This design was run with modified .lib files in place of the original ASAP7 PDK's. Gate delays, capacitances and power were changed (see the excerpt below), so these are not the results of the original ASAP7. The PDK's .lef, .gds and wire RC files are unchanged.

--- src/rtl/riscv_pkg.sv ---
// Encodings shared across the RV32I pipeline stages: result select,
// load/store funct3 codes and the MEM-stage access FSM states.
package riscv_pkg;

   localparam logic [1:0] RES_ALU = 2'b00;
   localparam logic [1:0] RES_MEM = 2'b01;
   localparam logic [1:0] RES_PC4 = 2'b10;

   localparam logic [2:0] F3_B  = 3'b000;
   localparam logic [2:0] F3_H  = 3'b001;
   localparam logic [2:0] F3_W  = 3'b010;
   localparam logic [2:0] F3_BU = 3'b100;
   localparam logic [2:0] F3_HU = 3'b101;

   typedef enum logic [1:0] {
      IDLE  = 2'd0,
      WAIT  = 2'd1,
      ABORT = 2'd2
   } mem_state_t;

endpackage

--- src/rtl/reg_mem.sv ---
// EX/MEM pipeline register; loads when en=1, holds otherwise, and
// resets to a bubble so nothing downstream writes the register file.
module reg_mem (
   input  logic        clk,
   input  logic        rst_n,
   input  logic        en,
   input  logic        reg_write_d,
   input  logic [1:0]  result_src_d,
   input  logic        mem_write_d,
   input  logic [2:0]  funct3_d,
   input  logic [31:0] alu_result_d,
   input  logic [31:0] write_data_d,
   input  logic [11:7] addr_des_d,
   input  logic [31:0] pc_plus4_d,
   output logic        reg_write_q,
   output logic [1:0]  result_src_q,
   output logic        mem_write_q,
   output logic [2:0]  funct3_q,
   output logic [31:0] alu_result_q,
   output logic [31:0] write_data_q,
   output logic [11:7] addr_des_q,
   output logic [31:0] pc_plus4_q
);

   always_ff @(posedge clk or negedge rst_n) begin
      // NOTE: every field is reset, not just the control bits, so the bubble
      // presents all-zero outputs; state updates use non-blocking assignment.
      if (!rst_n) begin
         reg_write_q  <= 1'b0;
         result_src_q <= 2'b00;
         mem_write_q  <= 1'b0;
         funct3_q     <= 3'b000;
         alu_result_q <= 32'h0;
         write_data_q <= 32'h0;
         addr_des_q   <= 5'd0;
         pc_plus4_q   <= 32'h0;
      end else if (en) begin
         reg_write_q  <= reg_write_d;
         result_src_q <= result_src_d;
         mem_write_q  <= mem_write_d;
         funct3_q     <= funct3_d;
         alu_result_q <= alu_result_d;
         write_data_q <= write_data_d;
         addr_des_q   <= addr_des_d;
         pc_plus4_q   <= pc_plus4_d;
      end
   end

endmodule

--- src/rtl/mem.sv ---
// MEM stage: EX/MEM register, ready/valid data-memory port with timeout,
// store lane formatting and load extension feeding write-back.
module mem
   import riscv_pkg::*;
#(
   parameter int unsigned TIMEOUT = 16
) (
   input  logic        i_clk,
   input  logic        i_rst_n,
   input  logic        i_reg_write_EX,
   input  logic [1:0]  i_result_src_EX,
   input  logic        i_mem_write_EX,
   input  logic [2:0]  i_funct3_EX,
   input  logic [31:0] i_alu_result_EX,
   input  logic [31:0] i_write_data_EX,
   input  logic [11:7] i_addr_des_EX,
   input  logic [31:0] i_pc_plus4_EX,
   output logic        o_dmem_req,
   output logic        o_dmem_we,
   output logic [31:0] o_dmem_addr,
   output logic [3:0]  o_dmem_be,
   output logic [31:0] o_dmem_wdata,
   input  logic        i_dmem_ready,
   input  logic [31:0] i_dmem_rdata,
   output logic        o_reg_write_MEM,
   output logic [1:0]  o_result_src_MEM,
   output logic [31:0] o_alu_result_MEM,
   output logic [31:0] o_data_MEM,
   output logic [11:7] o_addr_des_MEM,
   output logic [31:0] o_pc_plus4_MEM,
   output logic        o_stall_MEM,
   output logic        o_misalign,
   output logic        o_bus_err
);

   localparam logic [7:0] TIMEOUT_CNT = 8'(TIMEOUT);

   logic        reg_write;
   logic [1:0]  result_src;
   logic        mem_write;
   logic [2:0]  funct3;
   logic [31:0] alu_result;
   logic [31:0] write_data;
   logic [11:7] addr_des;
   logic [31:0] pc_plus4;

   mem_state_t  state;
   logic [7:0]  cnt;
   logic [7:0]  cnt_next;
   logic        mem_op;
   logic        aligned;
   logic        misalign;
   logic        req;
   logic        stall;
   logic [3:0]  be;
   logic [31:0] wdata;
   logic [15:0] lane;
   logic [31:0] load_data;

   reg_mem u_reg_mem (
      .clk          (i_clk),
      .rst_n        (i_rst_n),
      .en           (!stall),
      .reg_write_d  (i_reg_write_EX),
      .result_src_d (i_result_src_EX),
      .mem_write_d  (i_mem_write_EX),
      .funct3_d     (i_funct3_EX),
      .alu_result_d (i_alu_result_EX),
      .write_data_d (i_write_data_EX),
      .addr_des_d   (i_addr_des_EX),
      .pc_plus4_d   (i_pc_plus4_EX),
      .reg_write_q  (reg_write),
      .result_src_q (result_src),
      .mem_write_q  (mem_write),
      .funct3_q     (funct3),
      .alu_result_q (alu_result),
      .write_data_q (write_data),
      .addr_des_q   (addr_des),
      .pc_plus4_q   (pc_plus4)
   );

   assign mem_op = (result_src == RES_MEM) || mem_write;

   // Size code 11 has no RV32I meaning and is dropped like a misaligned access.
   always_comb begin
      // NOTE: default assigned first so every path drives the signal and no latch is inferred.
      aligned = 1'b0;
      case (funct3[1:0])
         2'b00:   aligned = 1'b1;
         2'b01:   aligned = !alu_result[0];
         2'b10:   aligned = (alu_result[1:0] == 2'b00);
         default: aligned = 1'b0;
      endcase
   end

   assign misalign = mem_op && !aligned;
   assign req      = mem_op && aligned && (state != ABORT);
   assign stall    = req && !i_dmem_ready;
   assign cnt_next = cnt + 8'd1;

   always_comb begin
      be    = 4'b0000;
      wdata = write_data;
      case (funct3[1:0])
         2'b00: begin
            be    = 4'b0001 << alu_result[1:0];
            wdata = {4{write_data[7:0]}};
         end
         2'b01: begin
            be    = alu_result[1] ? 4'b1100 : 4'b0011;
            wdata = {2{write_data[15:0]}};
         end
         2'b10:   be = 4'b1111;
         default: be = 4'b0000;
      endcase
   end

   always_comb begin
      load_data = 32'h0;
      lane      = 16'(i_dmem_rdata >> {alu_result[1:0], 3'b000});
      if (result_src == RES_MEM) begin
         case (funct3)
            F3_B:    load_data = {{24{lane[7]}}, lane[7:0]};
            F3_H:    load_data = {{16{lane[15]}}, lane[15:0]};
            F3_BU:   load_data = {24'h0, lane[7:0]};
            F3_HU:   load_data = {16'h0, lane[15:0]};
            default: load_data = i_dmem_rdata;
         endcase
      end
   end

   // IDLE and WAIT share the count-up path; cnt is 0 in IDLE.
   always_ff @(posedge i_clk or negedge i_rst_n) begin
      if (!i_rst_n) begin
         state <= IDLE;
         cnt   <= 8'd0;
      end else begin
         case (state)
            IDLE, WAIT: begin
               if (stall) begin
                  cnt   <= cnt_next;
                  state <= (cnt_next == TIMEOUT_CNT) ? ABORT : WAIT;
               end else begin
                  cnt   <= 8'd0;
                  state <= IDLE;
               end
            end
            ABORT: begin
               cnt   <= 8'd0;
               state <= IDLE;
            end
            default: begin
               cnt   <= 8'd0;
               state <= IDLE;
            end
         endcase
      end
   end

   assign o_dmem_req   = req;
   assign o_dmem_we    = mem_write;
   assign o_dmem_addr  = {alu_result[31:2], 2'b00};
   assign o_dmem_be    = req ? be : 4'b0000;
   assign o_dmem_wdata = wdata;

   // Write-back must not capture a stalled, aborted or dropped result.
   assign o_reg_write_MEM  = reg_write && !stall && (state != ABORT) && !misalign;
   assign o_result_src_MEM = result_src;
   assign o_alu_result_MEM = alu_result;
   assign o_data_MEM       = load_data;
   assign o_addr_des_MEM   = addr_des;
   assign o_pc_plus4_MEM   = pc_plus4;
   assign o_stall_MEM      = stall;
   assign o_misalign       = misalign;
   assign o_bus_err        = (state == ABORT);

endmodule
--- config.mk ---
export PLATFORM = asap7
export DESIGN_NAME = mem
export DESIGN_NICKNAME = d
export VERILOG_FILES = /design/src/rtl/riscv_pkg.sv /design/src/rtl/reg_mem.sv /design/src/rtl/mem.sv
export SDC_FILE = /design/constraint.sdc
export NUM_CORES = 1
export LEC_CHECK = 0
export BC_NLDM_LIB_FILES = /design/modified/asap7sc7p5t_AO_RVT_FF_nldm_211120.lib /design/modified/asap7sc7p5t_INVBUF_RVT_FF_nldm_220122.lib /design/modified/asap7sc7p5t_OA_RVT_FF_nldm_211120.lib /design/modified/asap7sc7p5t_SIMPLE_RVT_FF_nldm_211120.lib /design/modified/asap7sc7p5t_SEQ_RVT_FF_nldm_220123.lib
export BUFFER_PORTS_ARGS = -buffer_cell BUFx2_ASAP7_75t_R
export CAP_MARGIN = 0
export CORE_AREA = 1.5 1.5 13.6 19.7
export CORNER = BC
export CTS_CLUSTER_DIAMETER = 10
export DETAILED_ROUTE_END_ITERATION = 6
export DIE_AREA = 0 0 15.1 21.2
export GPL_ROUTABILITY_DRIVEN = 0
export PLACE_DENSITY = 0.78
export SETUP_SLACK_MARGIN = 30.0
export SYNTH_ARGS = -nofsm -noshare
export SYNTH_HDL_FRONTEND = slang
export SYNTH_SLANG_ARGS = --single-unit
--- constraint.sdc ---
# times in ps, capacitances in fF
create_clock -name i_clk -period 475 [get_ports i_clk]
set_clock_uncertainty 20 [all_clocks]
set_input_delay 23.75 -clock i_clk [delete_from_list [all_inputs] [get_ports i_clk]]
set_output_delay 23.75 -clock i_clk [all_outputs]
set_load 0.5 [all_outputs]
--- asap7_excerpts/config.mk ---
# Some lines of asap7/config.mk
# The design's config.mk overrides what is set with ?=.
export DONT_USE_CELLS          = *x1p*_ASAP7* *xp*_ASAP7*
export DONT_USE_CELLS          += SDF* ICG*
export MIN_ROUTING_LAYER       ?= M2
export MIN_CLK_ROUTING_LAYER   ?= M4
export MAX_ROUTING_LAYER       ?= M7
--- asap7_excerpts/tech.lef ---
# Some lines of asap7/lef/asap7_tech_1x_201209.lef
LAYER M2
  TYPE ROUTING ;
  DIRECTION HORIZONTAL ;
  WIDTH 0.018 ;
  PITCH 0.045 0.036 ;
END M2
LAYER M3
  TYPE ROUTING ;
  DIRECTION VERTICAL ;
  PITCH 0.036 ;
  WIDTH 0.018 ;
END M3
LAYER M4
  TYPE ROUTING ;
  DIRECTION HORIZONTAL ;
  PITCH 0.048 ;
  WIDTH 0.024 ;
END M4
LAYER M5
  TYPE ROUTING ;
  DIRECTION VERTICAL ;
  PITCH 0.048 ;
  WIDTH 0.024 ;
END M5
LAYER M6
  TYPE ROUTING ;
  DIRECTION HORIZONTAL ;
  PITCH 0.064 ;
  WIDTH 0.032 ;
END M6
LAYER M7
  TYPE ROUTING ;
  DIRECTION VERTICAL ;
  PITCH 0.064 ;
  WIDTH 0.032 ;
  TYPE ROUTING ;
  DIRECTION VERTICAL ;
END M7
# Some lines of asap7/lef/asap7sc7p5t_28_R_1x_220121a.lef
SITE asap7sc7p5t
  CLASS CORE ;
  SIZE 0.054 BY 0.270 ;
END asap7sc7p5t
--- asap7_excerpts/setRC.tcl ---
# Some lines of asap7/setRC.tcl
# kohm/um and fF/um, for estimates until the routed wires are extracted.
set_layer_rc -layer M2 -resistance 4.62311E-02 -capacitance 1.84542E-01
set_layer_rc -layer M3 -resistance 3.63251E-02 -capacitance 1.53955E-01
set_layer_rc -layer M4 -resistance 2.03083E-02 -capacitance 1.89434E-01
set_layer_rc -layer M5 -resistance 1.93005E-02 -capacitance 1.71593E-01
set_layer_rc -layer M6 -resistance 1.18619E-02 -capacitance 1.76146E-01
set_layer_rc -layer M7 -resistance 1.25311E-02 -capacitance 1.47030E-01
set_wire_rc -signal -resistance 3.23151E-02 -capacitance 1.73323E-01
set_wire_rc -clock -resistance 5.13971E-02 -capacitance 1.44549E-01
--- asap7_excerpts/modified/cells.lib ---
/* Modified .lib (not the original ASAP7 values) */
/* Excerpt of the modified library that the flow read. Cells: for some kinds of gate, the type with
   the most instances after synthesis of run 1. Some cells of the worst setup path after synthesis
   of run 1 are included. Delay tables are given for some arcs of that path, cut to the rows and
   columns near its slews and loads. The other tables are samples, cut to their first index points.
   Units and nominal conditions, the same in each file, are given once. Everything else is left out.
   */
/* /design/modified/asap7sc7p5t_AO_RVT_FF_nldm_211120.lib (modified) */
library (asap7sc7p5t_AO_RVT_FF_nldm_211120) {
  delay_model : table_lookup;
  capacitive_load_unit (1,ff);
  leakage_power_unit : "1pW";
  time_unit : "1ps";
  voltage_unit : "1V";
  input_threshold_pct_fall : 50;
  input_threshold_pct_rise : 50;
  nom_voltage : 0.77;
  output_threshold_pct_fall : 50;
  output_threshold_pct_rise : 50;
  slew_lower_threshold_pct_fall : 10;
  slew_lower_threshold_pct_rise : 10;
  slew_upper_threshold_pct_fall : 90;
  slew_upper_threshold_pct_rise : 90;
  lu_table_template (delay_template_7x7_x1) {
    variable_1 : input_net_transition;
    variable_2 : total_output_net_capacitance;
  }
  power_lut_template (power_template_7x7_x1) {
    variable_1 : input_transition_time;
    variable_2 : total_output_net_capacitance;
  }
  cell (AO21x1_ASAP7_75t_R) {
    area : 0.08748;
    leakage_power () {
      value : 56.5904;
    }
    pin (Y) {
      direction : output;
      function : "(A1 * A2) + (B)";
      timing () {
        related_pin : "A1";
        timing_sense : positive_unate;
        timing_type : combinational;
        cell_rise (delay_template_7x7_x1) {
          index_1 ("5, 10, 20");
          index_2 ("0.72, 1.44");
          values ( \
            "8.73691, 10.3487", \
            "9.35901, 10.9734", \
            "10.389, 12.0329" \
          );
        }
      }
      internal_power () {
        related_pin : "B";
        when : "(!A1 * !A2)";
        rise_power (power_template_7x7_x1) {
          index_1 ("5, 10");
          index_2 ("0.72, 1.44, 2.88");
          values ( \
            "0.122072, 0.127815, 0.132795", \
            "0.11621, 0.120936, 0.126091" \
          );
        }
      }
    }
    pin (A1) {
      direction : input;
      capacitance : 0.458806;
    }
    pin (A2) {
      direction : input;
      capacitance : 0.469288;
    }
    pin (B) {
      direction : input;
      capacitance : 0.469503;
    }
  }
}
/* /design/modified/asap7sc7p5t_INVBUF_RVT_FF_nldm_220122.lib (modified) */
library (asap7sc7p5t_INVBUF_RVT_FF_nldm_211120) {
  lu_table_template (delay_template_7x7_x1) {
    variable_1 : input_net_transition;
    variable_2 : total_output_net_capacitance;
  }
  cell (BUFx2_ASAP7_75t_R) {
    area : 0.0729;
    leakage_power () {
      value : 60.0152;
    }
    pin (Y) {
      direction : output;
      function : "A";
    }
    pin (A) {
      direction : input;
      capacitance : 0.438552;
    }
  }
  cell (BUFx6f_ASAP7_75t_R) {
    area : 0.1458;
    pin (Y) {
      direction : output;
      function : "A";
      timing () {
        related_pin : "A";
        timing_sense : positive_unate;
        timing_type : combinational;
        cell_fall (delay_template_7x7_x1) {
          index_1 ("5, 10");
          index_2 ("2.88, 5.76, 11.52");
          values ( \
            "9.91278, 11.299, 13.6286", \
            "11.3603, 12.7365, 15.0832" \
          );
        }
      }
    }
    pin (A) {
      direction : input;
      capacitance : 1.0132;
    }
  }
  cell (INVx1_ASAP7_75t_R) {
    area : 0.04374;
    leakage_power () {
      value : 27.7238;
    }
    pin (Y) {
      direction : output;
      function : "!A";
      timing () {
        related_pin : "A";
        timing_sense : negative_unate;
        timing_type : combinational;
        cell_rise (delay_template_7x7_x1) {
          index_1 ("5, 10");
          index_2 ("0.72, 1.44");
          values ( \
            "4.63325, 6.39499", \
            "5.95176, 7.89517" \
          );
        }
      }
    }
    pin (A) {
      direction : input;
      capacitance : 0.50595;
    }
  }
}
/* /design/modified/asap7sc7p5t_OA_RVT_FF_nldm_211120.lib (modified) */
library (asap7sc7p5t_OA_RVT_FF_nldm_211120) {
  lu_table_template (delay_template_7x7_x1) {
    variable_1 : input_net_transition;
    variable_2 : total_output_net_capacitance;
  }
  cell (OA21x2_ASAP7_75t_R) {
    area : 0.10206;
    leakage_power () {
      value : 100.634;
    }
    pin (Y) {
      direction : output;
      function : "(A1 * B) + (A2 * B)";
      timing () {
        related_pin : "A1";
        timing_sense : positive_unate;
        timing_type : combinational;
        cell_rise (delay_template_7x7_x1) {
          index_1 ("5, 10");
          index_2 ("1.44, 2.88");
          values ( \
            "8.04785, 9.34998", \
            "8.79985, 10.1023" \
          );
        }
      }
    }
    pin (A1) {
      direction : input;
      capacitance : 0.661642;
    }
    pin (A2) {
      direction : input;
      capacitance : 0.693884;
    }
    pin (B) {
      direction : input;
      capacitance : 0.680863;
    }
  }
}
/* /design/modified/asap7sc7p5t_SIMPLE_RVT_FF_nldm_211120.lib (modified) */
library (asap7sc7p5t_SIMPLE_RVT_FF_nldm_250407) {
  lu_table_template (delay_template_7x7) {
    variable_1 : input_net_transition;
    variable_2 : total_output_net_capacitance;
  }
  power_lut_template (power_template_7x7) {
    variable_1 : input_transition_time;
    variable_2 : total_output_net_capacitance;
  }
  cell (AND2x2_ASAP7_75t_R) {
    area : 0.08748;
    cell_leakage_power : 71.2838;
    leakage_power () {
      value : 71.2838;
    }
    pin (Y) {
      direction : output;
      function : "(A * B)";
    }
    pin (A) {
      direction : input;
      capacitance : 0.616424;
    }
    pin (B) {
      direction : input;
      capacitance : 0.628942;
    }
  }
  cell (AND2x4_ASAP7_75t_R) {
    area : 0.1458;
    pin (Y) {
      direction : output;
      function : "(A * B)";
      timing () {
        related_pin : "B";
        timing_sense : positive_unate;
        timing_type : combinational;
        cell_rise (delay_template_7x7) {
          index_1 ("5, 10, 20");
          index_2 ("2.88, 5.76, 11.52");
          values ( \
            "9.13198, 10.7544, 13.5596", \
            "10.0791, 11.699, 14.5041", \
            "11.7549, 13.3843, 16.1886" \
          );
        }
      }
    }
    pin (A) {
      direction : input;
      capacitance : 1.22984;
    }
    pin (B) {
      direction : input;
      capacitance : 1.18516;
    }
  }
  cell (NAND2x1_ASAP7_75t_R) {
    area : 0.08748;
    cell_leakage_power : 50.3857;
    leakage_power () {
      value : 50.3857;
    }
    pin (Y) {
      direction : output;
      function : "(!A) + (!B)";
      timing () {
        related_pin : "A";
        timing_sense : negative_unate;
        timing_type : combinational;
        cell_rise (delay_template_7x7) {
          index_1 ("5, 10");
          index_2 ("0.72, 1.44, 2.88");
          values ( \
            "6.04885, 7.61062, 10.6465", \
            "7.3273, 8.8984, 11.9549" \
          );
        }
      }
    }
    pin (A) {
      direction : input;
      capacitance : 1.03582;
    }
    pin (B) {
      direction : input;
      capacitance : 1.03733;
    }
  }
  cell (NOR2x1_ASAP7_75t_R) {
    area : 0.08748;
    cell_leakage_power : 39.9094;
    leakage_power () {
      value : 39.9094;
    }
    pin (Y) {
      direction : output;
      function : "(!A * !B)";
      timing () {
        related_pin : "A";
        timing_sense : negative_unate;
        timing_type : combinational;
        cell_rise (delay_template_7x7) {
          index_1 ("5, 10, 20");
          index_2 ("0.72, 1.44");
          values ( \
            "5.49154, 7.02048", \
            "6.47794, 8.05568", \
            "7.74874, 9.62984" \
          );
        }
      }
      internal_power () {
        related_pin : "B";
        rise_power (power_template_7x7) {
          index_1 ("5, 10");
          index_2 ("0.72, 1.44, 2.88");
          values ( \
            "0.845027, 0.864555, 0.880262", \
            "0.823314, 0.839509, 0.860852" \
          );
        }
      }
    }
    pin (A) {
      direction : input;
      capacitance : 0.882446;
    }
    pin (B) {
      direction : input;
      capacitance : 0.894394;
    }
  }
  cell (OR2x2_ASAP7_75t_R) {
    area : 0.08748;
    pin (Y) {
      direction : output;
      function : "(A) + (B)";
      timing () {
        related_pin : "B";
        timing_sense : positive_unate;
        timing_type : combinational;
        cell_fall (delay_template_7x7) {
          index_1 ("10, 20, 40");
          index_2 ("1.44, 2.88, 5.76");
          values ( \
            "16.6528, 18.9573, 22.8109", \
            "19.5002, 21.7918, 25.6543", \
            "23.8345, 26.2096, 30.143" \
          );
        }
      }
    }
    pin (A) {
      direction : input;
      capacitance : 0.545413;
    }
    pin (B) {
      direction : input;
      capacitance : 0.54344;
    }
  }
  cell (OR3x1_ASAP7_75t_R) {
    area : 0.08748;
    cell_leakage_power : 92.4645;
    leakage_power () {
      value : 92.4645;
    }
    pin (Y) {
      direction : output;
      function : "(A) + (B) + (C)";
      timing () {
        related_pin : "C";
        timing_sense : positive_unate;
        timing_type : combinational;
        cell_fall (delay_template_7x7) {
          index_1 ("10, 20");
          index_2 ("1.44, 2.88");
          values ( \
            "21.8067, 25.8094", \
            "23.3961, 27.4007" \
          );
        }
      }
    }
    pin (A) {
      direction : input;
      capacitance : 0.62101;
    }
    pin (B) {
      direction : input;
      capacitance : 0.582528;
    }
    pin (C) {
      direction : input;
      capacitance : 0.613955;
    }
  }
  cell (OR4x2_ASAP7_75t_R) {
    area : 0.11664;
    pin (Y) {
      direction : output;
      function : "(A) + (B) + (C) + (D)";
      timing () {
        related_pin : "C";
        timing_sense : positive_unate;
        timing_type : combinational;
        cell_fall (delay_template_7x7) {
          index_1 ("5, 10, 20");
          index_2 ("2.88, 5.76");
          values ( \
            "32.3546, 37.2818", \
            "33.1995, 38.1298", \
            "34.8239, 39.7542" \
          );
        }
      }
    }
    pin (A) {
      direction : input;
      capacitance : 0.624105;
    }
    pin (B) {
      direction : input;
      capacitance : 0.583271;
    }
    pin (C) {
      direction : input;
      capacitance : 0.581099;
    }
    pin (D) {
      direction : input;
      capacitance : 0.598229;
    }
  }
  cell (TIEHIx1_ASAP7_75t_R) {
    area : 0.04374;
    cell_leakage_power : 0.56215;
    leakage_power () {
      value : 0.56215;
    }
    pin (H) {
      direction : output;
      function : "1";
    }
  }
  cell (XOR2x2_ASAP7_75t_R) {
    area : 0.16038;
    cell_leakage_power : 184.532;
    leakage_power () {
      value : 184.532;
    }
    pin (Y) {
      direction : output;
      function : "(A * !B) + (!A * B)";
      timing () {
        related_pin : "B";
        timing_sense : non_unate;
        timing_type : combinational;
        cell_rise (delay_template_7x7) {
          index_1 ("5, 10, 20");
          index_2 ("1.44, 2.88");
          values ( \
            "22.806, 25.3195", \
            "24.3764, 26.8971", \
            "27.2182, 29.7367" \
          );
        }
      }
    }
    pin (A) {
      direction : input;
      capacitance : 0.985868;
    }
    pin (B) {
      direction : input;
      capacitance : 1.07092;
    }
  }
}
/* /design/modified/asap7sc7p5t_SEQ_RVT_FF_nldm_220123.lib (modified) */
library (asap7sc7p5t_SEQ_RVT_FF_nldm_220123) {
  lu_table_template (delay_template_7x7) {
    variable_1 : input_net_transition;
    variable_2 : total_output_net_capacitance;
  }
  power_lut_template (passive_power_template_7x1) {
    variable_1 : input_transition_time;
  }
  cell (DFFASRHQNx1_ASAP7_75t_R) {
    area : 0.37908;
    leakage_power () {
      value : 165.884;
    }
    pin (QN) {
      direction : output;
      function : "IQN";
      timing () {
        related_pin : "CLK";
        timing_sense : non_unate;
        timing_type : rising_edge;
        cell_fall (delay_template_7x7) {
          index_1 ("5, 10");
          index_2 ("0.72, 1.44, 2.88");
          values ( \
            "22.2787, 24.6688, 28.5215", \
            "23.2133, 25.6065, 29.4596" \
          );
        }
      }
    }
    pin (CLK) {
      direction : input;
      capacitance : 0.447805;
      internal_power () {
        when : "(!D * !RESETN * !SETN * !QN)";
        rise_power (passive_power_template_7x1) {
          index_1 ("5, 10, 20");
          values ( \
            "0.531855, 0.524159, 0.516705" \
          );
        }
      }
    }
    pin (D) {
      direction : input;
      capacitance : 0.554852;
    }
    pin (RESETN) {
      direction : input;
      capacitance : 0.714589;
    }
    pin (SETN) {
      direction : input;
      capacitance : 1.03637;
    }
    ff (IQN,IQNN) {
      clear : "!SETN";
      clocked_on : "CLK";
      next_state : "!D";
      preset : "!RESETN";
    }
  }
}
# results with the modified .lib
Word-level counts from Yosys, hierarchy flattened
Index checks and enable logic that the tools add are counted.
{ "op_classes": {"n_addsub": 1, "eq_ne": 10, "shifts": 2, "muxes": 12, "n_reduce_logical": 18} }
{ "op_table": {"columns": ["operator", "n"], "rows": [
  ["$pmux 32 s4", 1],
  ["$pmux 32 s2", 1],
  ["$mux 32", 1],
  ["$shr 32x5->16", 1],
  ["$mux 8", 2],
  ["$pmux 4 s3", 1],
  ["$add 8x1->8 const B", 1],
  ["$eq 8x5->1 const B", 1],
  ["$mux 4", 2],
  ["$logic_and 1x1->1", 7],
  ["$eq 2x1->1 const B", 3],
  ["$eq 3x3->1 const B", 2],
  ["$logic_not 2->1", 3],
  ["$mux 2", 3],
  ["$logic_not 1->1", 5],
  ["$eq 2x2->1 const B", 2],
  ["$shl 1x2->4 const A", 1],
  ["$eq 3x1->1 const B", 1],
  ["$logic_not 3->1", 1],
  ["$pmux 1 s3", 1],
  ["$ne 2x2->1 const B", 1],
  ["$reduce_or 2->1", 1],
  ["$logic_or 1x1->1", 1]
]} }
{ "totals": {"ff_bits": 118, "inputBits": 143, "output_inout_bits": 177, "wordCells": 53} }

Depth between registers and ports, before layout
Gate-level depths: netlist of run 1.
{ "logic_depth": {"depth_word": 9, "depth_mapped": 9, "ltp_nobuf": 5} }

Modules after synthesis
Synthesis of run 1 repeated with hierarchy kept, for this count alone.
{ "unflattened": {"cells_unflattened": 759, "hier_area_um2": 97.701} }
{ "by_module_without_submodules": {"columns": ["mod", "n_inst", "cells_per_inst", "area_each_um2", "seq_area_each_um2"], "rows": [
  ["reg_mem", 1, 457, 67.607, 40.941],
  ["mem", 1, 302, 30.093, 3.791]
]} }

Least setup slack after synthesis of run 1
OpenSTA, ideal clock, no wires.
{ "synth_timing": {"path_kind": "reg-to-reg", "startpoint": "register cnt[0]", "endpoint": "register cnt[7]", "setup_time_ps": 8.8, "arrival_ps": 145.5, "required_time_ps": 446.2, "path_slack_ps": 300.7, "stages_incl_launch_ff": 7, "n_path_buf": 1, "period_less_slack_ps": 174.3, "path_cell_list": "DFFASRHQNx1 -> BUFx6f -> OR4x2 -> OR3x1 -> OR2x2 -> XOR2x2 -> AND2x4"} }
{ "synth_via": {"elab_chain_len": 3} }
{ "synth_lines": {"columns": ["element", "line", "rtl"], "rows": [
  ["start, declared", "mem.sv:48", "logic [7:0] cnt;"],
  ["start signal, assigned", "mem.sv:141", "cnt <= cnt_next;"],
  ["$add 8x1->8", "mem.sv:99", "assign cnt_next = cnt + 8'd1;"],
  ["$mux 8", "mem.sv:140", "if (stall) begin"],
  ["$mux 8", "mem.sv:138", "case (state)"]
]} }
No other way between the ends.
A chain may end at the register's enable or synchronous reset.

Worst setup path in the final report of run 1
{ "layout_timing": {"startpoint": "register u_reg_mem.funct3_q[1]", "endpoint": "output port o_stall_MEM"} }
{ "layout_via": {"elab_chain_len": 5, "elab_cells_between_ends": 7, "classes_between": "eq/ne (2); mux (1); reduce/logical (4)"} }
{ "layout_lines": {"columns": ["element", "line", "rtl"], "rows": [
  ["start, declared", "reg_mem.sv:18", "output logic [2:0] funct3_q,"],
  ["start signal, assigned", "reg_mem.sv:41", "funct3_q <= funct3_d;"],
  ["$eq 2x2->1, or another cell as far along", "mem.sv:88", "case (funct3[1:0])"],
  ["$pmux 1 s3 *", "mem.sv:88", null],
  ["$logic_and 1x1->1 * (2 in a row)", "mem.sv:97", "assign req = mem_op && aligned && (state != ABORT);"],
  ["$logic_and 1x1->1 *", "mem.sv:98", "assign stall = req && !i_dmem_ready;"],
  ["end, declared", "mem.sv:31", "output logic o_stall_MEM,"]
]} }
Every way passes the cells marked *; elsewhere a longest branch is shown, timed or not.

Cells and area after synthesis of run 1, for the excerpt's cell types
{ "synth_cell_usage": {"columns": ["lib_cell", "n", "area_um2"], "rows": [
  ["AO21x1", 139, 12.160],
  ["DFFASRHQNx1", 118, 44.731],
  ["NOR2x1", 113, 9.885],
  ["INVx1", 98, 4.287],
  ["BUFx2", 81, 5.905],
  ["AND2x2", 42, 3.674],
  ["OA21x2", 37, 3.776],
  ["NAND2x1", 29, 2.537],
  ["XOR2x2", 3, 0.481],
  ["OR3x1", 3, 0.262],
  ["AND2x4", 1, 0.146],
  ["BUFx6f", 1, 0.146],
  ["OR4x2", 1, 0.117],
  ["OR2x2", 1, 0.087],
  ["TIEHIx1", 1, 0.044],
  ["types not in the excerpt (12)", 67, 7.786],
  ["total", 735, 96.024]
]} }

Slew, load and delay along the worst setup path after synthesis of run 1
OpenSTA, ideal clock, no wires.
{ "synth_path_start": {"path_kind": "reg-to-reg", "launch_clk_at_ps": 0.0} }
{ "synth_path_arcs": {"columns": ["lib_cell", "arc", "edge_in_out", "input_transition_ps", "load_fF", "cell_delay_ps"], "rows": [
  ["DFFASRHQNx1", "CLK -> QN", "rise -> fall", 0.0, 1.01, 22.3],
  ["BUFx6f", "A -> Y", "fall -> fall", 9.9, 4.02, 11.9],
  ["OR4x2", "C -> Y", "fall -> fall", 5.8, 4.66, 35.5],
  ["OR3x1", "C -> Y", "fall -> fall", 19.3, 2.24, 25.5],
  ["OR2x2", "B -> Y", "fall -> fall", 15.0, 1.72, 18.5],
  ["XOR2x2", "B -> Y", "fall -> rise", 8.3, 1.18, 23.4],
  ["AND2x4", "B -> Y", "rise -> rise", 7.9, 0.55, 8.4]
]} }
{ "synth_path_end": {"arrival_ps": 145.5, "required_time_ps": 446.2, "path_slack_ps": 300.7} }

# results with the modified .lib
==> results_dict.tcl, run 1 <==
set metrics [dict create \
    tns_ps 0 \
    pin_count 320 \
    synth_xor_area_share_pct 0.501 \
    hpwl_mm 2.06 \
    avgViaCountPerCell 6.00 \
    r2r_end "u_reg_mem.pc_plus4_q[13]" \
    maxCapViolations 0 \
    die_area_um2 320 \
    synth-seq-area-share_pct 46.6 \
    clock_tree.buffer_depth 2 \
    drtPass1Iterations 4 \
    syn_area_um2 96.0 \
    cp_max_fo 105 \
    io_buffers 317 \
    synth_cell_types 27 \
    critPathArrivalTime_ps 271 \
    synthAdderAreaFrac_pct 0 \
    ant_nets 0 \
    drtIter0Drc 198 \
    synth_seq_cells 118 \
    min_period_over_period_pct 66.3 \
    grt_max_degree 119 \
    startpoint_type "flip-flop" \
    placed_area_um2 122 \
    slowest_stage "OR3x4" \
    finalHoldViolations 0 \
    tightest_slew_ps 271 \
    total_power_mw 1.67 \
    path_class "flip-flop to primary output" \
    dieWidth_um 15.1 \
    nNetsFinal 1684 \
    post_drt_wl_per_cell_um 2.06 \
    layout_commonest_cell "BUFx2" \
    rsz0062_at_grt "no" \
    synth-compound-area-share_pct 23.1 \
    path_clk_slew_ps 8 \
    layout_common_cells "BUFx2, AO21x1, DFFASRHQNx1, TIEHIx1, NOR2x1" \
    grt_first_pass_wirelength_mm 4.56 \
    yosys.area_share.simple_pct 18.3 \
    final_area_um2 158 \
    power.density_nw_per_um2 10500 \
    critPathMaxStageDelay_ps 62 \
    holdBufCountCts 252 \
    yosysWarnings 1 \
    cts_tree "done" \
    crit_chain "AO21x1 > AOI22x1 > OR3x4 > INVx1 > BUFx2" \
    run_status "completed" \
    die_y_um 21.2 \
    numCtsBuffers 17 \
    cts-root-buf "BUFx4" \
    wirelength_mm 3.47 \
    globalRouteTotalUtil_pct 11.2 \
    cts_setup_buffers 0 \
    clk_latency_ps 46 \
    rr_worst_depth 7 \
    clock_sinks 118 \
    cts_resized 0 \
    placementRows 66 \
    p_leak_nw 57.7 \
    slew_headroom_pct 15.3 \
    synth_comb_area_leader "compound AO/OA/AOI/OAI gates" \
    maxSlewViolCount 0 \
    timing.rr.start "u_reg_mem.funct3_q[1]" \
    drive_above_1_share_pct 57.5 \
    vias 10100 \
    start_util_pct 44.7 \
    worst_hold_path_type "input pin to asynchronous set/reset pin" \
    n_antenna_cell 0 \
    clock.fmax_mhz 3170 \
    rrSetupSlack_ps 166 \
    synthCells 735 \
    avgSynthCellArea_um2 0.131 \
    cts.htree.levels 4 \
    critPathRequiredTime_ps 431 \
    grt_overflow_total 0 \
    drc 0 \
    first_global_vias 8751 \
    vdd_ir_drop_max_mv 3.96 \
    finalWorstPathRequiredPeriod_ps 315 \
    endpoint_kind "primary output" \
    finalSetupViolations 0 \
    synthToLayoutAreaGrowth_pct 65.0 \
    core_um2 215 \
]
worst max path at each step:
stage                                 to  cells past startpoint                  start  slack (ps)
5_1_grt                      o_stall_MEM                      5  u_reg_mem.funct3_q[1]         154
6_report                     o_stall_MEM                      5  u_reg_mem.funct3_q[1]         160
3_5_place_dp    u_reg_mem.pc_plus4_q[19]                      6  u_reg_mem.funct3_q[1]         200
2_1_floorplan                     cnt[7]                      6                 cnt[0]         301
4_1_cts                      o_stall_MEM                      5  u_reg_mem.funct3_q[1]         169
3_3_place_gp   u_reg_mem.alu_result_q[4]                      6  u_reg_mem.funct3_q[1]         208
sequential cells by signal, summed over array words and instances (netlist names):
name and flops:
u_reg_mem.write_data_q 32, u_reg_mem.alu_result_q 32, u_reg_mem.result_src_q 2, state 2, u_reg_mem.addr_des_q 5, cnt 8, u_reg_mem.mem_write_q 1, u_reg_mem.reg_write_q 1
u_reg_mem.funct3_q 3, u_reg_mem.pc_plus4_q 32
synth_stat cells, drive strengths merged:
| library cell | number | share of area [%] |
|---|---|---|
| NOR2 | 113 | 10 |
| TIEHI | 1 | 0.046 |
| AO22 | 24 | 3.3 |
| AND3 | 9 | 0.82 |
| OA211 | 18 | 2.2 |
| AO211 | 1 | 0.24 |
| OR2 | 1 | 0.091 |
| BUF | 89 | 6.9 |
| OR3 | 3 | 0.27 |
| DFFASRHQN | 118 | 47 |
| INV | 98 | 4.5 |
| OAI21 | 2 | 0.24 |
| AO21 | 139 | 13 |
| OA21 | 37 | 3.9 |
| OR4 | 1 | 0.12 |
| AND4 | 1 | 0.11 |
| NAND2 | 29 | 2.6 |
| AND2 | 43 | 4.0 |
| AO221 | 1 | 0.15 |
| TIELO | 1 | 0.046 |
| AO32 | 1 | 0.12 |
| AOI22 | 1 | 0.15 |
| XOR2 | 3 | 0.50 |
| AOI21 | 1 | 0.12 |
layer usage:
metal | up-vias | global-route usage (%) | routed length (µm)
M7 | - | 0 | 0
M6 | 0 | 0 | 0
M5 | 0 | 6.42 | 282
M4 | 245 | 4.12 | 369
M3 | 822 | 23.6 | 1850
M2 | 5220 | 20.6 | 968
M1 | 3805 | - | -
critical path: cells and delay by family (launching register included):
kind | cells | cell delay, ps
AOI/OAI and AO/OA | 2 | 24
buffers and inverters | 2 | 32
DFF | 1 | 60
and+or+nand+nor | 1 | 62
report_power, final:
group	total, mW	switching, mW	internal, mW	leakage [nW]
Sequential	0.683	0.0584	0.625	12.0
Clock	0.380	0.135	0.245	2.88
Combinational	0.608	0.237	0.371	42.8
cell families after synthesis:
kind of cell	count (synthesis)
AND/OR/NAND/NOR	200
AO/OA/AOI/OAI	225
other	2
buffers and inverters	187
XOR/XNOR	3
flip-flops	118
layout make-up:
cell class,instances,area [µm²]
sequential,118,44.7
fill,965,56.1
timing repair buffer,758,55.4
tap,132,3.85
multi-input combinational,428,40.3
tie,120,5.25
clock inverter,3,0.233
inverter,98,4.29
clock buffer,26,4.39
per-stage QoR:
| stage | std cells | utilization [%] | hold WS [ps] | setup slack [ps] |
|---|---|---|---|---|
| after CTS | 1498 | 67.6 | -32.5 | 169 |
| after global routing | 1683 | 73.8 | 4.18 | 154 |
| after detailed placement | 1217 | 56.8 | 9.30 | 200 |
| final | 1683 | 73.8 | 2.82 | 160 |
| after floorplan | 853 | - | -6.56 | 301 |
| after global placement | 1217 | 56.8 | 8.87 | 208 |
Power figures use the tool's default switching activity.
==> run 2: changes to the inputs <==
- PLACE_DENSITY: 0.78 -> 0.81
- clock period: 475 -> 280 ps (I/O delays scaled with it)
# results with the modified .lib
==> results_dict.tcl, run 2 (synthesized netlist as in run 1, its figures left out) <==
set metrics [dict create \
    run_status "completed" \
    cts_setup_buffers 0 \
    die_y_um 21.2 \
    globalRouteTotalUtil_pct 11.4 \
    start_util_pct 44.7 \
    clock_tree.buffer_depth 2 \
    cts.htree.levels 4 \
    critPathRequiredTime_ps 246 \
    synthToLayoutAreaGrowth_pct 74.7 \
    post_drt_wl_per_cell_um 2.15 \
    finalSetupViolations 0 \
    holdWs_ps 2.85 \
    drtIter0Drc 295 \
    internal_power_mw 2.11 \
    pin_count 320 \
    drtPass1Iterations 4 \
    maxCapViolations 0 \
    rrSetupSlack_ps 50 \
    total_power_mw 2.89 \
    n_antenna_cell 0 \
    critPathMaxStageDelay_ps 46 \
    first_global_vias 8850 \
    crit_chain "INVx1 > AND2x2 > AO32x1 > OA211x2 > OA21x2 > BUFx2" \
    core_um2 215 \
    maxSlewViolCount 0 \
    worst_slack_ps 42.0 \
    cts-root-buf "BUFx4" \
    min_period_over_period_pct 85.0 \
    grt_max_degree 54 \
    cp_max_fo 20 \
    finalWorstPathRequiredPeriod_ps 238 \
    dp.cells 1226 \
    dieWidth_um 15.1 \
    layout_commonest_cell "BUFx2" \
    drive_above_1_share_pct 60.8 \
    vdd_ir_drop_max_mv 5.28 \
    final_cell_count_no_fill 1806 \
    rsz0062_at_grt "no" \
    numCtsBuffers 17 \
    endpoint_kind "primary output" \
    placementRows 66 \
    critPathArrivalTime_ps 204 \
    clk_latency_ps 48 \
    vias 11200 \
    p_switching_uw 779 \
    nNetsFinal 1804 \
    switching_share_pct 26.9 \
    pre_cts_slack_ps 77.1 \
    final_area_um2 168 \
    grt_first_pass_wirelength_mm 4.66 \
    tns_ps 0 \
    io_buffers 317 \
    cts_tree "done" \
    rr_worst_depth 7 \
    avgViaCountPerCell 6.23 \
    ant_nets 0 \
    r2r_end "u_reg_mem.alu_result_q[18]" \
    p_leak_nw 61.9 \
    utilization_pct 78.2 \
    clock_sinks 118 \
    largestRegisters "u_reg_mem.alu_result_q (32), u_reg_mem.pc_plus4_q (32), u_reg_mem.write_data_q (32)" \
    path_clk_slew_ps 8 \
    power.density_nw_per_um2 17300 \
    path_class "flip-flop to primary output" \
    startpoint_type "flip-flop" \
    seq_power_share_pct 39.7 \
    layout_common_cells "BUFx2, AO21x1, DFFASRHQNx1, TIEHIx1, NOR2x1" \
    finalHoldViolations 0 \
    pwr-share-clk_pct 22.8 \
    hpwl_mm 2.13 \
    tightest_slew_ps 102 \
    drc 0 \
    die_area_um2 320 \
    wirelength_mm 3.89 \
    slew_headroom_pct 68.0 \
    grt_overflow_total 0 \
    combPwrFrac_pct 37.5 \
    clock.fmax_mhz 4200 \
    placed_area_um2 123 \
    slowest_stage "DFFASRHQNx1" \
    timing.rr.start "u_reg_mem.alu_result_q[1]" \
    worst_hold_path_type "input pin to asynchronous set/reset pin" \
]
run 2: cell types whose count changed in the layout (fill, tap and decap cells not counted), sizes merged:
| cell | delta |
|---|---|
| BUF | +118 |
| INV | +5 |
run 2: how the worst max path moves through the flow:
| stage | startpoint | end |
|---|---|---|
| 4_1_cts | u_reg_mem.funct3_q[1] | o_data_MEM[8] |
| 2_1_floorplan | cnt[0] | cnt[7] |
| 3_3_place_gp | u_reg_mem.alu_result_q[0] | u_reg_mem.pc_plus4_q[15] |
| 3_5_place_dp | u_reg_mem.alu_result_q[1] | u_reg_mem.pc_plus4_q[16] |
| 5_1_grt | u_reg_mem.alu_result_q[0] | o_data_MEM[16] |
| 6_report | u_reg_mem.alu_result_q[0] | o_data_MEM[18] |
run 2: worst max-delay path: cells and delay by family, from the launching register on:
kind / cells / cell delay [ps]
AO/OA/AOI/OAI: 3 / 45
flip-flops: 1 / 46
buffers and inverters: 2 / 42
AND/OR/NAND/NOR: 1 / 20
run 2: per-layer routing:
metal / part of all wire, % / GRT usage, % / vias to the layer above / wire (µm)
M7: 0.21 / 0 / - / 8
M5: 8.9 / 6.21 / 4 / 347
M4: 11 / 4.03 / 314 / 428
M6: 0.026 / 0 / 4 / 1
M3: 53 / 24.8 / 1089 / 2060
M1: - / - / 4048 / -
M2: 27 / 20.7 / 5789 / 1050
run 2: power groups by stage:
stage | logic (mW) | registers, mW | clock network, mW
2_1_floorplan | 0.578 | 1.13 | 0
3_3_place_gp | 0.807 | 1.15 | 0
3_5_place_dp | 0.814 | 1.15 | 0
4_1_cts | 0.943 | 1.14 | 0.655
5_1_grt | 1.13 | 1.15 | 0.681
6_report | 1.08 | 1.15 | 0.660
run 2: layout make-up:
type                            count  area (µm²)
Inverter                           98        4.32
Multi-Input combinational cell    428        40.3
Tap cell                          132        3.85
Clock inverter                      8       0.671
Fill cell                         863        46.8
Timing Repair Buffer              878        64.5
Clock buffer                       24        4.16
Sequential cell                   118        44.7
Tie cell                          120        5.25
run 2: repair_timing:
action | CTS | global route
gates resized for setup | 0 | 2
endpoints found under the hold margin | 151 | 151
endpoints found under the setup margin | 0 | 18
hold buffers | 252 | 296
==> run 3: changes to the inputs <==
- BUFFER_PORTS_ARGS: -buffer_cell BUFx2_ASAP7_75t_R -> -buffer_cell BUFx4_ASAP7_75t_R
- CELL_PAD_IN_SITES_DETAIL_PLACEMENT: not set -> 0
- CELL_PAD_IN_SITES_GLOBAL_PLACEMENT: not set -> 2
- CORE_AREA: 1.5 1.5 13.6 19.7 -> 1.5 1.5 17 24.9
- DIE_AREA: 0 0 15.1 21.2 -> 0 0 18.5 26.4
# results with the modified .lib
==> results_dict.tcl, run 3 (synthesized netlist as in run 1, its figures left out) <==
set metrics [dict create \
    run_status "finished with violations" \
    violations "hold timing" \
    cts.htree.levels 4 \
    crit_buf_inv 2 \
    grt_first_pass_wirelength_mm 4.68 \
    rr_worst_depth 7 \
    core_um2 359 \
    critPathRequiredTime_ps 246 \
    clock_tree.buffer_depth 2 \
    grt_max_degree 110 \
    drtPass1Iterations 4 \
    finalWorstPathRequiredPeriod_ps 241 \
    tightest_slew_ps 238 \
    dieWidth_um 18.5 \
    die_area_um2 488 \
    largestRegisters "u_reg_mem.alu_result_q (32), u_reg_mem.pc_plus4_q (32), u_reg_mem.write_data_q (32)" \
    power.density_nw_per_um2 18600 \
    drive_above_1_share_pct 57.9 \
    maxSlewViolCount 0 \
    slew_headroom_pct 25.8 \
    holdWs_ps -1.72 \
    ant_nets 0 \
    timing.rr.start "u_reg_mem.funct3_q[1]" \
    worst_hold_path_type "input pin to asynchronous set/reset pin" \
    finalHoldViolations 2 \
    critPathMaxStageDelay_ps 46 \
    drc 0 \
    r2r_end "u_reg_mem.write_data_q[26]" \
    path_clk_slew_ps 8 \
    min_period_over_period_pct 85.9 \
    critPathArrivalTime_ps 207 \
    vias 9635 \
    n_antenna_cell 0 \
    layout_common_cells "BUFx2, BUFx4, AO21x1" \
    layout_commonest_cell "BUFx2" \
    globalRouteTotalUtil_pct 7.57 \
    clock_sinks 118 \
    clock.fmax_mhz 4160 \
    wl_m3_mm 1.58 \
    nNetsFinal 1691 \
    maxCapViolations 0 \
    pre_cts_slack_ps 79.6 \
    rrSetupSlack_ps 57 \
    pin_count 320 \
    worst_slack_ps 39.4 \
    wl_m4_um 317 \
    fillCellCount 1825 \
    placementRows 86 \
    drtIter0Drc 180 \
    wirelength_mm 3.23 \
    tns_ps 0 \
    grt_overflow_total 0 \
    slowest_stage "DFFASRHQNx1" \
    vdd_ir_drop_max_mv 5.58 \
    critPathTopFamily "compound AO/OA/AOI/OAI gates" \
    p_leak_nw 67.1 \
    cts-root-buf "BUFx8" \
    numCtsBuffers 17 \
    rsz0062_at_grt "no" \
    io_buffers 317 \
    finalSetupViolations 0 \
    cts_setup_buffers 0 \
    post_drt_wl_per_cell_um 1.86 \
    cts_tree "done" \
    cp_max_fo 20 \
    path_class "flip-flop to primary output" \
    endpoint_kind "primary output" \
    clk_latency_ps 45 \
    start_util_pct 26.8 \
    avgViaCountPerCell 5.56 \
    m2_length_mm 1.15 \
    first_global_vias 8652 \
    die_y_um 26.4 \
    synthToLayoutAreaGrowth_pct 79.9 \
    startpoint_type "flip-flop" \
    crit_chain "INVx1 > AND2x2 > AO32x1 > OA211x2 > OA21x2 > BUFx4" \
    hpwl_mm 2.35 \
]
[run 3: cell count changes in the layout (fill, tap and decap cells not counted)]
cell          change
BUFx6f            -2
CKINVDCx6p67      +1
BUFx10           -16
BUFx4           +315
BUFx3             -1
INVx5             +2
BUFx8             +1
BUFx16f          +16
CKINVDCx5p33      +3
BUFx2           -427
INVx6             +2
INVx3             -4
BUFx4f            -3
[run 3: metal layers]
layer  vias to the layer above  share of wire (%)  global-route usage (%)
M7                           -                  0                       0
M6                           0                  0                       0
M5                           0                5.8                    3.61
M4                         175                9.8                    3.28
M3                         560                 49                    15.0
M2                        5078                 36                    15.2
M1                        3822                  -                       -
[run 3: worst max-delay path by stage]
stage	startpoint	to	slack [ps]	depth (start not counted)
floorplan	cnt[0]	cnt[7]	106	6
global placement	u_reg_mem.funct3_q[1]	u_reg_mem.pc_plus4_q[9]	80	6
detailed placement	u_reg_mem.funct3_q[1]	u_reg_mem.pc_plus4_q[14]	80	6
CTS	u_reg_mem.funct3_q[1]	o_dmem_wdata[16]	35	5
global route	u_reg_mem.alu_result_q[0]	o_data_MEM[28]	32	6
finish	u_reg_mem.alu_result_q[0]	o_data_MEM[28]	39	6
[run 3: cell type report]
| type | count | area [µm²] | area share (%) |
|---|---|---|---|
| clock inverter | 12 | 2.13 | 1.23 |
| inverter | 98 | 4.32 | 2.50 |
| tap | 172 | 5.02 | 2.90 |
| tie | 120 | 5.25 | 3.04 |
| sequential | 118 | 44.7 | 25.9 |
| multi-input combinational | 428 | 40.3 | 23.3 |
| clock buffer | 20 | 5.64 | 3.27 |
| timing repair buffer | 765 | 65.3 | 37.8 |
[run 3: tightest hold or removal path: cells and delay by family]
family	cells	cell delay, ps
buffers and inverters	4	50
[run 3: where the power goes]
part | leakage [nW] | internal (mW) | total (mW) | switching [mW]
combinational | 50.4 | 0.763 | 1.16 | 0.395
clock | 4.77 | 0.596 | 0.906 | 0.310
sequential | 12.0 | 1.06 | 1.15 | 0.0874
total | 67.1 | 2.42 | 3.21 | 0.792
[run 3: what timing repair did]
action,in CTS,in global routing
hold endpoints to repair,159,155
gates resized for setup,0,2
hold buffers,261,177
setup endpoints to repair,0,37
[run 3: stage by stage]
stage	total power, mW	std cells	area, µm²	utilization [%]	hold slack, ps
detailed placement	2.12	1263	133	37.1	9.19
CTS	3.17	1556	160	44.6	-35.8
finish	3.21	1733	173	48.2	-1.72
floorplan	1.71	853	101	-	-16.3
global placement	2.12	1263	133	37.1	8.83
global route	3.32	1733	173	48.2	-2.02
